[src/rtl/alu_mc_pkg.sv]
// Shared opcodes, FSM encoding and default width for the multi-cycle ALU.
// Imported by alu_mc and alu_mc_iter.
package alu_mc_pkg;

  localparam int WIDTH_DEF = 8;

  localparam logic [7:0] OP_ADD = 8'h00;
  localparam logic [7:0] OP_ADC = 8'h01;
  localparam logic [7:0] OP_SUB = 8'h02;
  localparam logic [7:0] OP_SBB = 8'h03;
  localparam logic [7:0] OP_AND = 8'h04;
  localparam logic [7:0] OP_OR  = 8'h05;
  localparam logic [7:0] OP_XOR = 8'h06;
  localparam logic [7:0] OP_NOT = 8'h07;
  localparam logic [7:0] OP_SHL = 8'h08;
  localparam logic [7:0] OP_SHR = 8'h09;
  localparam logic [7:0] OP_MUL = 8'h0A;
  localparam logic [7:0] OP_DIV = 8'h0B;

  typedef enum logic [1:0] {
    S_IDLE = 2'd0,
    S_ITER = 2'd1,
    S_OUT  = 2'd2
  } state_t;

endpackage

[src/rtl/alu_mc_iter.sv]
// One-bit-per-cycle shift-add multiplier / restoring divider.
// Ports: start loads operands (a, b); step advances one bit; last marks the
// final step; hi_next/lo_next are the register values after this step.
import alu_mc_pkg::*;

module alu_mc_iter #(
  parameter int WIDTH = WIDTH_DEF
) (
  input  logic             clk,
  input  logic             rst,
  input  logic             enable,
  input  logic             start,
  input  logic             div,
  input  logic             step,
  input  logic [WIDTH-1:0] a,
  input  logic [WIDTH-1:0] b,
  output logic             last,
  output logic [WIDTH-1:0] hi_next,
  output logic [WIDTH-1:0] lo_next
);

  localparam int CW = $clog2(WIDTH + 1);

  // hi: partial product / remainder; lo: multiplier / quotient
  logic [WIDTH-1:0] hi_q, lo_q, m_q;
  logic [CW-1:0]    cnt_q;
  logic             div_q;
  logic [WIDTH:0]   sum, rsh, diff;

  assign last = (cnt_q == CW'(WIDTH - 1));

  always_comb begin
    sum     = {1'b0, hi_q} + {1'b0, m_q};
    rsh     = {hi_q, lo_q[WIDTH-1]};
    diff    = rsh - {1'b0, m_q};
    hi_next = hi_q;
    lo_next = lo_q;
    if (div_q) begin
      // negative trial difference means restore
      if (!diff[WIDTH]) begin
        hi_next = diff[WIDTH-1:0];
        lo_next = {lo_q[WIDTH-2:0], 1'b1};
      end else begin
        hi_next = rsh[WIDTH-1:0];
        lo_next = {lo_q[WIDTH-2:0], 1'b0};
      end
    end else if (lo_q[0]) begin
      {hi_next, lo_next} = {sum, lo_q[WIDTH-1:1]};
    end else begin
      {hi_next, lo_next} = {1'b0, hi_q, lo_q[WIDTH-1:1]};
    end
  end

  always_ff @(posedge clk) begin
    if (rst) begin
      hi_q  <= '0;
      lo_q  <= '0;
      m_q   <= '0;
      cnt_q <= '0;
      div_q <= 1'b0;
    end else if (enable) begin
      if (start) begin
        hi_q  <= '0;
        lo_q  <= div ? a : b;
        m_q   <= div ? b : a;
        cnt_q <= '0;
        div_q <= div;
      end else if (step) begin
        hi_q  <= hi_next;
        lo_q  <= lo_next;
        cnt_q <= cnt_q + CW'(1);
      end
    end
  end

endmodule

[src/rtl/alu_mc.sv]
// Multi-cycle ALU: single-cycle arith/logic ops, iterative MUL/DIV.
// Ports: valid/ready request (operation, op1, op2, cpu_carry) and
// valid/ready result (result_l, result_h, carry, zero, sign, illegal).
import alu_mc_pkg::*;

module alu_mc #(
  parameter int WIDTH = WIDTH_DEF
) (
  input  logic             clk,
  input  logic             rst,
  input  logic             enable,
  input  logic             in_valid,
  output logic             in_ready,
  input  logic [7:0]       operation,
  input  logic [WIDTH-1:0] op1,
  input  logic [WIDTH-1:0] op2,
  input  logic             cpu_carry,
  output logic             out_valid,
  input  logic             out_ready,
  output logic [WIDTH-1:0] result_l,
  output logic [WIDTH-1:0] result_h,
  output logic             carry,
  output logic             zero,
  output logic             sign,
  output logic             illegal
);

  state_t           state_q, state_d;
  logic             accept, iter_op, last;
  logic [7:0]       opc_q;
  logic             dz_q;
  logic [WIDTH-1:0] sc_l, hi_n, lo_n;
  logic             sc_c, sc_ill;
  logic [WIDTH:0]   sum, dif;

  assign in_ready  = (state_q == S_IDLE);
  assign out_valid = (state_q == S_OUT);
  assign accept    = in_valid & in_ready & enable;
  assign iter_op   = (operation == OP_MUL) |
                     (operation == OP_DIV);

  always_comb begin
    sum = {1'b0, op1} + {1'b0, op2} +
          (WIDTH+1)'(cpu_carry & (operation == OP_ADC));
    dif = {1'b0, op1} - {1'b0, op2} -
          (WIDTH+1)'(cpu_carry & (operation == OP_SBB));
    sc_l   = '0;
    sc_c   = 1'b0;
    sc_ill = 1'b0;
    case (operation)
      OP_ADD, OP_ADC: {sc_c, sc_l} = sum;
      OP_SUB, OP_SBB: {sc_c, sc_l} = dif;
      OP_AND: sc_l = op1 & op2;
      OP_OR:  sc_l = op1 | op2;
      OP_XOR: sc_l = op1 ^ op2;
      OP_NOT: sc_l = ~op1;
      OP_SHL: begin
        sc_l = {op1[WIDTH-2:0], 1'b0};
        sc_c = op1[WIDTH-1];
      end
      OP_SHR: begin
        sc_l = {1'b0, op1[WIDTH-1:1]};
        sc_c = op1[0];
      end
      OP_MUL, OP_DIV: sc_l = '0;
      default: sc_ill = 1'b1;
    endcase
  end

  always_ff @(posedge clk) begin
    if (rst) begin
      opc_q <= '0;
      dz_q  <= 1'b0;
    end else if (accept) begin
      opc_q <= operation;
      dz_q  <= (op2 == '0);
    end
  end

  always_ff @(posedge clk) begin
    if (rst) state_q <= S_IDLE;
    else     state_q <= state_d;
  end

  always_comb begin
    state_d = state_q;
    unique case (state_q)
      S_IDLE:
        if (accept)
          state_d = iter_op ? S_ITER : S_OUT;
      S_ITER:
        if (enable && last) state_d = S_OUT;
      S_OUT:
        if (enable && out_ready) state_d = S_IDLE;
      default: state_d = S_IDLE;
    endcase
  end

  always_ff @(posedge clk) begin
    if (rst) begin
      result_l <= '0;
      result_h <= '0;
      carry    <= 1'b0;
      zero     <= 1'b0;
      sign     <= 1'b0;
      illegal  <= 1'b0;
    end else if (accept && !iter_op) begin
      result_l <= sc_l;
      result_h <= '0;
      carry    <= sc_c;
      zero     <= (sc_l == '0);
      sign     <= sc_l[WIDTH-1];
      illegal  <= sc_ill;
    end else if (enable && state_q == S_ITER && last) begin
      result_l <= lo_n;
      result_h <= hi_n;
      illegal  <= 1'b0;
      if (opc_q == OP_MUL) begin
        carry <= (hi_n != '0);
        zero  <= (hi_n == '0) && (lo_n == '0);
        sign  <= hi_n[WIDTH-1];
      end else begin
        carry <= dz_q;
        zero  <= (lo_n == '0);
        sign  <= lo_n[WIDTH-1];
      end
    end
  end

  alu_mc_iter #(.WIDTH(WIDTH)) u_iter (
    .clk     (clk),
    .rst     (rst),
    .enable  (enable),
    .start   (accept && iter_op),
    .div     (operation == OP_DIV),
    .step    (state_q == S_ITER),
    .a       (op1),
    .b       (op2),
    .last    (last),
    .hi_next (hi_n),
    .lo_next (lo_n)
  );

endmodule

[config.mk]
export PLATFORM = asap7
export DESIGN_NAME = alu_mc
export DESIGN_NICKNAME = d
export VERILOG_FILES = /design/src/rtl/alu_mc_pkg.sv /design/src/rtl/alu_mc_iter.sv /design/src/rtl/alu_mc.sv
export SDC_FILE = /design/constraint.sdc
export NUM_CORES = 1
export LEC_CHECK = 0
export BUFFER_PORTS_ARGS = -buffer_cell BUFx2_ASAP7_75t_R
export CAP_MARGIN = 30
export CORE_MARGIN = 1
export CORE_UTILIZATION = 45
export CORNER = TC
export DETAILED_ROUTE_END_ITERATION = 16
export GPL_TIMING_DRIVEN = 1
export PLACE_DENSITY_LB_ADDON = 0.2
export SETUP_SLACK_MARGIN = 10.0
export SLEW_MARGIN = 20
export SYNTH_ARGS = -nofsm -noshare
export SYNTH_HDL_FRONTEND = slang
export SYNTH_HIERARCHICAL = 1
export SYNTH_MINIMUM_KEEP_SIZE = 0
export SYNTH_SLANG_ARGS = --single-unit
[constraint.sdc]
# times in ps, capacitances in fF
create_clock -name clk -period 910 [get_ports clk]
set_clock_uncertainty 20 [all_clocks]
set_input_delay 273 -clock clk [delete_from_list [all_inputs] [get_ports clk]]
set_output_delay 273 -clock clk [all_outputs]
set_load 10 [all_outputs]
==> flow_summary.json, run 1 <==
{
  "status": "finished, final reports clean",
  "avgRoutedWirePerCell_um": 2.35,
  "r2r-end": "zero",
  "start_kind": "input pin",
  "finalSetupViolations": 0,
  "hold_path_class": "register to register",
  "hold_buffers": 0,
  "peakVddDrop_mv": 0.621,
  "max_freq_mhz": 1390,
  "rrSetupSlack_ps": 273,
  "path_cells": "BUFx2 -> OR4x1 -> NOR2x1 -> AND4x1 -> FAx1 -> MAJx2 -> INVx1 -> MAJx2 -> FAx1 -> INVx1 -> MAJx2 -> MAJx2 -> XNOR2x2 -> AO21x1 -> AOI21x1 -> AND4x1 -> AO32x2",
  "hold_violations": 0,
  "crit_start": "operation[6]",
  "dieArea_um2": 249,
  "cts_tree": "done",
  "worst_path_most_repeated_cell": "MAJx2",
  "cts_setup_buffers": 0,
  "slowest_stage": "OR4x1",
  "fill_cells": 980,
  "synth-seq-cells": 60,
  "syn_nets": 780,
  "dieHeight_um": 15.8,
  "cp.depth": 17,
  "ys_seq_area_share_pct": 20.5,
  "grt_pass1_wl_um": 3070,
  "r2r-start": "u_iter/m_q[0]",
  "ant_nets": 0,
  "finalSetupTns_ps": 0,
  "dr.pass1.iters": 4,
  "grt_pass1_vias": 5900,
  "drtIter0Drc": 154,
  "r2r_cells": 15,
  "synth_flop_cell": "DFFHQNx1",
  "path_clk_slew_ps": 18,
  "place_congestion": 0.566,
  "clk_latency_ps": 63,
  "core_um2": 185,
  "die-width_um": 15.8,
  "synthCells": 743,
  "cap_violations": 0,
  "stdcell_area_um2": 89.6,
  "async_flop_share_pct": 0,
  "vias_per_cell": 7.93,
  "netlist_area_um2": 85.5,
  "grtUsageTotal_pct": 9.66,
  "io_pins": 52,
  "cts_buffers": 9,
  "powerDensity_mw_per_mm2": 2090,
  "post-dp-hpwl_um": 1510,
  "worst_pin_slew_ps": 230,
  "critPathMaxFanout": 5,
  "syn_to_final_growth_pct": 4.76,
  "ctsLongestPathBuffers": 2,
  "rsz0062_at_grt": "false",
  "cp.arrival_ps": 749,
  "ys_types": 46,
  "fin_crit_sh_pct": 79.2,
  "crit_family": "adder cells",
  "slew_headroom_pct": 28.0,
  "slowest_delay_ps": 50,
  "finalCriticalPeriod_ps": 720,
  "postPlaceCellArea_um2": 87.8,
  "vias": 6800,
  "antennaDiodeCount": 0,
  "row_count": 50,
  "drc": 0,
  "drive_above_1_share_pct": 37.5,
  "final_nets": 792,
  "drv_slew": 0,
  "critPathBufInv": 3,
  "cts-root-buf": "BUFx4",
  "required_ps": 939,
  "grt_max_degree": 29,
  "critPathCapture": "zero",
  "initial_utilization_pct": 46.2,
  "htreeDepth": 3,
  "cts_repair_resize_count": 0,
  "cts.sinks": 60,
  "power_leakage_nw": 86.9,
  "routed_wl_um": 2020,
  "grt_overflow": 0,
  "end_kind": "register",
  "avgSynthCellArea_um2": 0.115,
  "io_buffers": 51,
  "criticalPathCategory": "input pin to register",
  "synth-warning-count": 33
}
metrics by stage:
stage	cells	total power [mW]	setup slack, ps	util, %	hold slack [ps]
2_1_floorplan	743	0.121	167	-	36.3
3_3_place_gp	844	0.127	128	47.4	38.6
3_5_place_dp	844	0.128	122	47.4	40.3
4_1_cts	858	0.187	193	48.4	40.3
5_1_grt	858	0.191	176	48.4	41.7
6_report	858	0.187	190	48.4	38.8
synthesized netlist by cell type (all sizes together), types with 12 or more instances:
library cell	count	area share (%)
NOR2	35	3.6
OR4	15	1.8
OR2	12	1.2
OA211	49	6.7
INV	93	4.8
AND4	15	1.8
AND2	61	6.4
XNOR2	31	5.9
OA21	23	2.7
AO221	13	2.2
AO32	14	1.9
OR3	24	2.5
OAI21	14	1.9
NAND2	69	7.1
AND3	17	1.7
AO21	51	5.2
DFFHQN	60	20
AOI21	12	1.6
BUF	53	5.3
MAJ	21	3.2
report_power, final:
part | total [mW] | internal, mW | switching (mW)
Combinational | 0.0441 | 0.0190 | 0.0250
Sequential | 0.0806 | 0.0797 | 0.000929
Clock | 0.0625 | 0.0345 | 0.0280
registers in the layout (all words and copies together) (netlist names):
register      count
result_h          8
u_iter/cnt_q      4
u_iter/div_q      1
result_l          8
state_q           2
dz_q              1
u_iter/lo_q       8
illegal           1
opc_q             8
sign              1
carry             1
u_iter/hi_q       8
zero              1
u_iter/m_q        8
layout by cell type (no fill, tap or decap), types with 24 or more instances in the layout:
cell type  count
NOR2x1        35
OR3x1         24
OA211x2       49
AO21x1        51
XNOR2x2       26
INVx1         90
AND2x2        58
BUFx2         52
NAND2x1       69
DFFHQNx1      60
worst min-delay path by stage:
| stage | start | to | cells after the start |
|---|---|---|---|
| final | result_l[0] | result_l[0] | 1 |
| after global placement | result_l[0] | result_l[0] | 1 |
| after detailed placement | result_l[0] | result_l[0] | 1 |
| after CTS | result_l[0] | result_l[0] | 1 |
| after floorplan | result_l[0] | result_l[0] | 1 |
| after global routing | result_l[0] | result_l[0] | 1 |
cells by family after synthesis:
| kind of cell | synth area share (%) |
|---|---|
| fa+ha+maj | 4.90 |
| xor+xnor | 7.23 |
| buf+inv | 10.1 |
| simple gates | 28.4 |
| compound gates | 28.9 |
| flops | 20.5 |
final cells by class:
cell class                      count  area [um2]  share of cell area [%]
Multi-Input combinational cell    537        59.3                    66.2
Clock buffer                       14        1.72                    1.92
Sequential cell                    60        17.5                    19.5
Tap cell                          100        2.92                    3.26
Inverter                           93        4.11                    4.59
Timing Repair Buffer               54        3.98                    4.44
layer usage:
metal / vias up / routed length [um] / track usage, %
M1: 2597 / - / -
M2: 3792 / 852 / 24.7
M3: 382 / 949 / 18.3
M4: 29 / 186 / 1.94
M5: 0 / 27 / 2.16
M6: 0 / 0 / 0
M7: - / 0 / 0
Note: power is estimated with default switching activity, not from simulation.
==> run 2, diff against run 1 <==
==> constraint.sdc (replaced) <==
# times in ps, capacitances in fF
create_clock -name clk -period 660 [get_ports clk]
set_clock_uncertainty 20 [all_clocks]
set_input_delay 198 -clock clk [delete_from_list [all_inputs] [get_ports clk]]
set_output_delay 198 -clock clk [all_outputs]
set_load 10 [all_outputs]
==> flow_summary.json, run 2 (synthesized netlist as in run 1, its figures left out) <==
{
  "clk_latency_ps": 64,
  "cap_violations": 0,
  "fin_crit_sh_pct": 93.7,
  "cts_setup_buffers": 0,
  "dr_wl_m4_um": 182,
  "drtIter0Drc": 155,
  "setup_ws_ps": 41.6,
  "postPlaceCellArea_um2": 89.6,
  "cts_tree": "done",
  "dieHeight_um": 15.8,
  "seqPwrFrac_pct": 36.9,
  "ctsLongestPathBuffers": 2,
  "grt_pass1_vias": 6204,
  "place_congestion": 0.559,
  "routed_wl_um": 2040,
  "max_freq_mhz": 1620,
  "final_nets": 812,
  "final_cells": 880,
  "m3_length_um": 967,
  "r2r-start": "u_iter/m_q[1]",
  "min_to": "result_l[0]",
  "end_kind": "register",
  "criticalPathCategory": "input pin to register",
  "initial_utilization_pct": 46.2,
  "dieArea_um2": 249,
  "p_sw_uw": 80.6,
  "drc": 0,
  "htreeDepth": 3,
  "cts.sinks": 60,
  "min_from": "result_l[0]",
  "hold_buffers": 0,
  "hold_path_class": "register to register",
  "cts_repair_resize_count": 0,
  "vias_per_cell": 7.82,
  "avgRoutedWirePerCell_um": 2.32,
  "finalCriticalPeriod_ps": 618,
  "crit_start": "operation[5]",
  "fill_cells": 1020,
  "io_pins": 52,
  "cp.arrival_ps": 648,
  "antennaDiodeCount": 0,
  "grt_pass1_wl_um": 3170,
  "power_frac_clock_pct": 42.1,
  "stdcell_area_um2": 92.4,
  "status": "finished, final reports clean",
  "die-width_um": 15.8,
  "path_clk_slew_ps": 22,
  "hold_violations": 0,
  "slew_headroom_pct": 31.1,
  "grt_overflow": 0,
  "swShare_pct": 26.9,
  "drv_slew": 0,
  "core_um2": 185,
  "cts-root-buf": "BUFx4",
  "rrSetupSlack_ps": 46,
  "drive_above_1_share_pct": 39.4,
  "io_buffers": 51,
  "dp.cells": 864,
  "vias": 6882,
  "finalSetupTns_ps": 0,
  "post-dp-hpwl_um": 1550,
  "worst_pin_slew_ps": 220,
  "final_cell_mix": "INVx1, NAND2x1, DFFHQNx1, AND2x2",
  "cts_buffers": 9,
  "rsz0062_at_grt": "false",
  "comb_power_share_pct": 21.0,
  "internal_power_uw": 219,
  "fin_util_pct": 49.9,
  "layout_commonest_cell": "INVx1",
  "peakVddDrop_mv": 1.45,
  "dr.pass1.iters": 3,
  "row_count": 50,
  "critPathMaxFanout": 4,
  "grt_max_degree": 26,
  "power_leakage_nw": 91.7,
  "routedLengthm2_um": 859,
  "r2r-end": "zero",
  "dp_slack_ps": -26.5,
  "grtUsageTotal_pct": 9.98,
  "powerDensity_mw_per_mm2": 3250,
  "required_ps": 689,
  "syn_to_final_growth_pct": 8.05,
  "r2r_cells": 14,
  "hold_depth": 1,
  "finalSetupViolations": 0,
  "start_kind": "input pin",
  "ant_nets": 0
}
[run 2: power by group through the flow]
stage               clock network, mW  registers [mW]  logic [mW]
finish                          0.126           0.111      0.0630
floorplan                           0           0.115      0.0514
CTS                             0.127           0.111      0.0627
global placement                    0           0.115      0.0620
global route                    0.130           0.111      0.0654
detailed placement                  0           0.115      0.0626
[run 2: final cells by class]
cell class	count	area (um2)	share of cell area [%]
clock inverter	1	0.102	0.110
timing repair buffer	74	5.73	6.20
tap	100	2.92	3.16
clock buffer	15	2.67	2.89
sequential	60	17.5	18.9
inverter	93	4.13	4.47
multi-input combinational	537	59.3	64.2
[run 2: metrics by stage]
| stage | hold WS, ps | power (mW) |
|---|---|---|
| finish | 38.1 | 0.300 |
| global route | 41.3 | 0.307 |
| CTS | 39.0 | 0.300 |
| detailed placement | 38.9 | 0.178 |
| global placement | 38.3 | 0.177 |
| floorplan | 36.3 | 0.167 |
[run 2: how the worst max path moves through the flow]
stage               slack (ps)  cells past startpoint           to
finish                      42                     17         zero
global route                31                     14         zero
CTS                         45                     18  result_l[6]
detailed placement         -27                     17         zero
global placement           -20                     17         zero
floorplan                   -4                     16         zero
[run 2: layer usage]
layer | up-vias | GRT usage, % | share of wire, %
M7 | - | 0 | 0
M6 | 0 | 0 | 0
M4 | 25 | 2.29 | 8.9
M1 | 2638 | - | -
M5 | 0 | 2.08 | 1.5
M2 | 3830 | 24.8 | 42
M3 | 389 | 19.4 | 47
[run 2: worst max-delay path, cell delays in order]
cell and delay, ps:
BUFx2 19, OR4x1 44, NOR2x1 21, AND4x1 40, FAx1 31, MAJx2 40
INVx2 9, MAJx2 27, FAx1 22, INVx1 16, MAJx2 24, MAJx2 25
XNOR2x2 35, AO21x1 23, AOI21x1 16, AND4x1 30, AO32x2 28
==> run 3, diff against run 2 <==
--- a/config.mk
+++ b/config.mk
@@ -5,8 +5,9 @@
 export SDC_FILE = /design/constraint.sdc
 export NUM_CORES = 1
 export LEC_CHECK = 0
-export BUFFER_PORTS_ARGS = -buffer_cell BUFx2_ASAP7_75t_R
+export BUFFER_PORTS_ARGS = -buffer_cell BUFx4_ASAP7_75t_R
 export CAP_MARGIN = 30
+export CORE_ASPECT_RATIO = 1.2
 export CORE_MARGIN = 1
 export CORE_UTILIZATION = 45
 export CORNER = TC
==> flow_summary.json, run 3 (synthesized netlist as in run 1, its figures left out) <==
{
  "grt_pass1_wl_um": 3140,
  "cp.arrival_ps": 650,
  "path_clk_slew_ps": 22,
  "finalSetupTns_ps": 0,
  "worst_pin_slew_ps": 221,
  "io_pins": 52,
  "required_ps": 694,
  "drv_slew": 0,
  "grtUsageTotal_pct": 9.84,
  "peakVddDrop_mv": 1.20,
  "dp_slack_ps": -23.1,
  "antennaDiodeCount": 0,
  "internal_power_uw": 203,
  "comb_power_share_pct": 23.2,
  "dieHeight_um": 17.1,
  "grt_overflow": 0,
  "dr.pass1.iters": 4,
  "finalSetupViolations": 0,
  "cts_buffers": 9,
  "start_kind": "input pin",
  "final_nets": 810,
  "status": "finished, final reports clean",
  "core_um2": 186,
  "place_congestion": 0.580,
  "critPathMaxFanout": 4,
  "min_from": "result_l[0]",
  "setup_ws_ps": 43.9,
  "drc": 0,
  "syn_to_final_growth_pct": 9.38,
  "slew_headroom_pct": 30.8,
  "seqPwrFrac_pct": 39.7,
  "finalCriticalPeriod_ps": 616,
  "cts_tree": "done",
  "htreeDepth": 3,
  "rsz0062_at_grt": "false",
  "final_cell_mix": "INVx1, NAND2x1, DFFHQNx1, BUFx4, AND2x2",
  "power_leakage_nw": 94.2,
  "drive_above_1_share_pct": 39.2,
  "power.total_uw": 280,
  "crit_start": "operation[5]",
  "io_buffers": 51,
  "hold_path_class": "register to register",
  "die-width_um": 14.6,
  "vias": 6837,
  "min_to": "result_l[0]",
  "end_kind": "register",
  "clk_latency_ps": 62,
  "cap_violations": 0,
  "cts.sinks": 60,
  "p_sw_uw": 76.5,
  "drtIter0Drc": 181,
  "cts-root-buf": "BUFx4",
  "r2r-start": "u_iter/m_q[1]",
  "power_frac_clock_pct": 37.1,
  "dieArea_um2": 249,
  "grt_pass1_vias": 6251,
  "ctsLongestPathBuffers": 2,
  "grt_max_degree": 26,
  "swShare_pct": 27.4,
  "initial_utilization_pct": 45.9,
  "cts_setup_buffers": 0,
  "cts_repair_resize_count": 0,
  "r2r_cells": 14,
  "hold_violations": 0,
  "vias_per_cell": 7.70,
  "row_count": 55,
  "avgRoutedWirePerCell_um": 2.27,
  "hold_depth": 1,
  "fin_crit_sh_pct": 93.3,
  "rrSetupSlack_ps": 49,
  "hold_buffers": 0,
  "r2r-end": "zero",
  "powerDensity_mw_per_mm2": 2990,
  "layout_commonest_cell": "INVx1",
  "criticalPathCategory": "input pin to register",
  "fill_cells": 985,
  "max_freq_mhz": 1620,
  "routed_wl_um": 2010,
  "ant_nets": 0,
  "post-dp-hpwl_um": 1580
}
[run 3: worst max path at each step]
| stage | cells past startpoint | slack (ps) | endpoint |
|---|---|---|---|
| global route | 14 | 33 | zero |
| global placement | 17 | -20 | zero |
| detailed placement | 17 | -23 | zero |
| floorplan | 16 | -4 | zero |
| CTS | 18 | 47 | result_l[6] |
| finish | 18 | 44 | result_l[6] |
[run 3: through the flow]
| step | hold slack, ps | area, um2 | util, % | instances |
|---|---|---|---|---|
| floorplan | 36.3 | 85.5 | - | 743 |
| global placement | 39.1 | 91.3 | 49.1 | 872 |
| detailed placement | 39.4 | 91.3 | 49.1 | 872 |
| CTS | 40.2 | 93.5 | 50.3 | 888 |
| global route | 43.1 | 93.5 | 50.3 | 888 |
| finish | 40.4 | 93.5 | 50.3 | 888 |
[run 3: final cells by class]
class	instances	area [um2]	share of cell area, %
Multi-Input combinational cell	537	59.3	63.4
Tap cell	110	3.21	3.43
Clock buffer	15	2.17	2.32
Timing Repair Buffer	72	7.10	7.59
Inverter	93	4.13	4.41
Sequential cell	60	17.5	18.7
Clock inverter	1	0.0729	0.0780
[run 3: layer usage]
layer	wire, um	share of wire (%)	vias to the layer above	global-route usage, %
M7	0	0	-	0
M6	0	0	0	0
M5	35	1.7	0	2.12
M4	147	7.3	35	1.47
M3	1060	53	369	21.7
M2	768	38	3796	22.1
M1	-	-	2637	-
[run 3: power groups by stage]
stage          combinational, mW  clock (mW)  sequential, mW
2_1_floorplan             0.0514           0           0.115
3_3_place_gp              0.0640           0           0.115
3_5_place_dp              0.0647           0           0.115
4_1_cts                   0.0648       0.104           0.111
5_1_grt                   0.0674       0.108           0.111
6_report                  0.0649       0.104           0.111
[run 3: critical path, cell delays in order]
cell and delay, ps:
BUFx4 24, OR4x1 43, NOR2x1 19, AND4x1 39, FAx1 29, MAJx2 39
INVx2 9, MAJx2 27, FAx1 21, INVx1 14, MAJx2 23, MAJx2 25
XNOR2x2 35, AO21x1 23, AOI21x1 16, BUFx3 19, OA222x2 33, NOR2x1 11
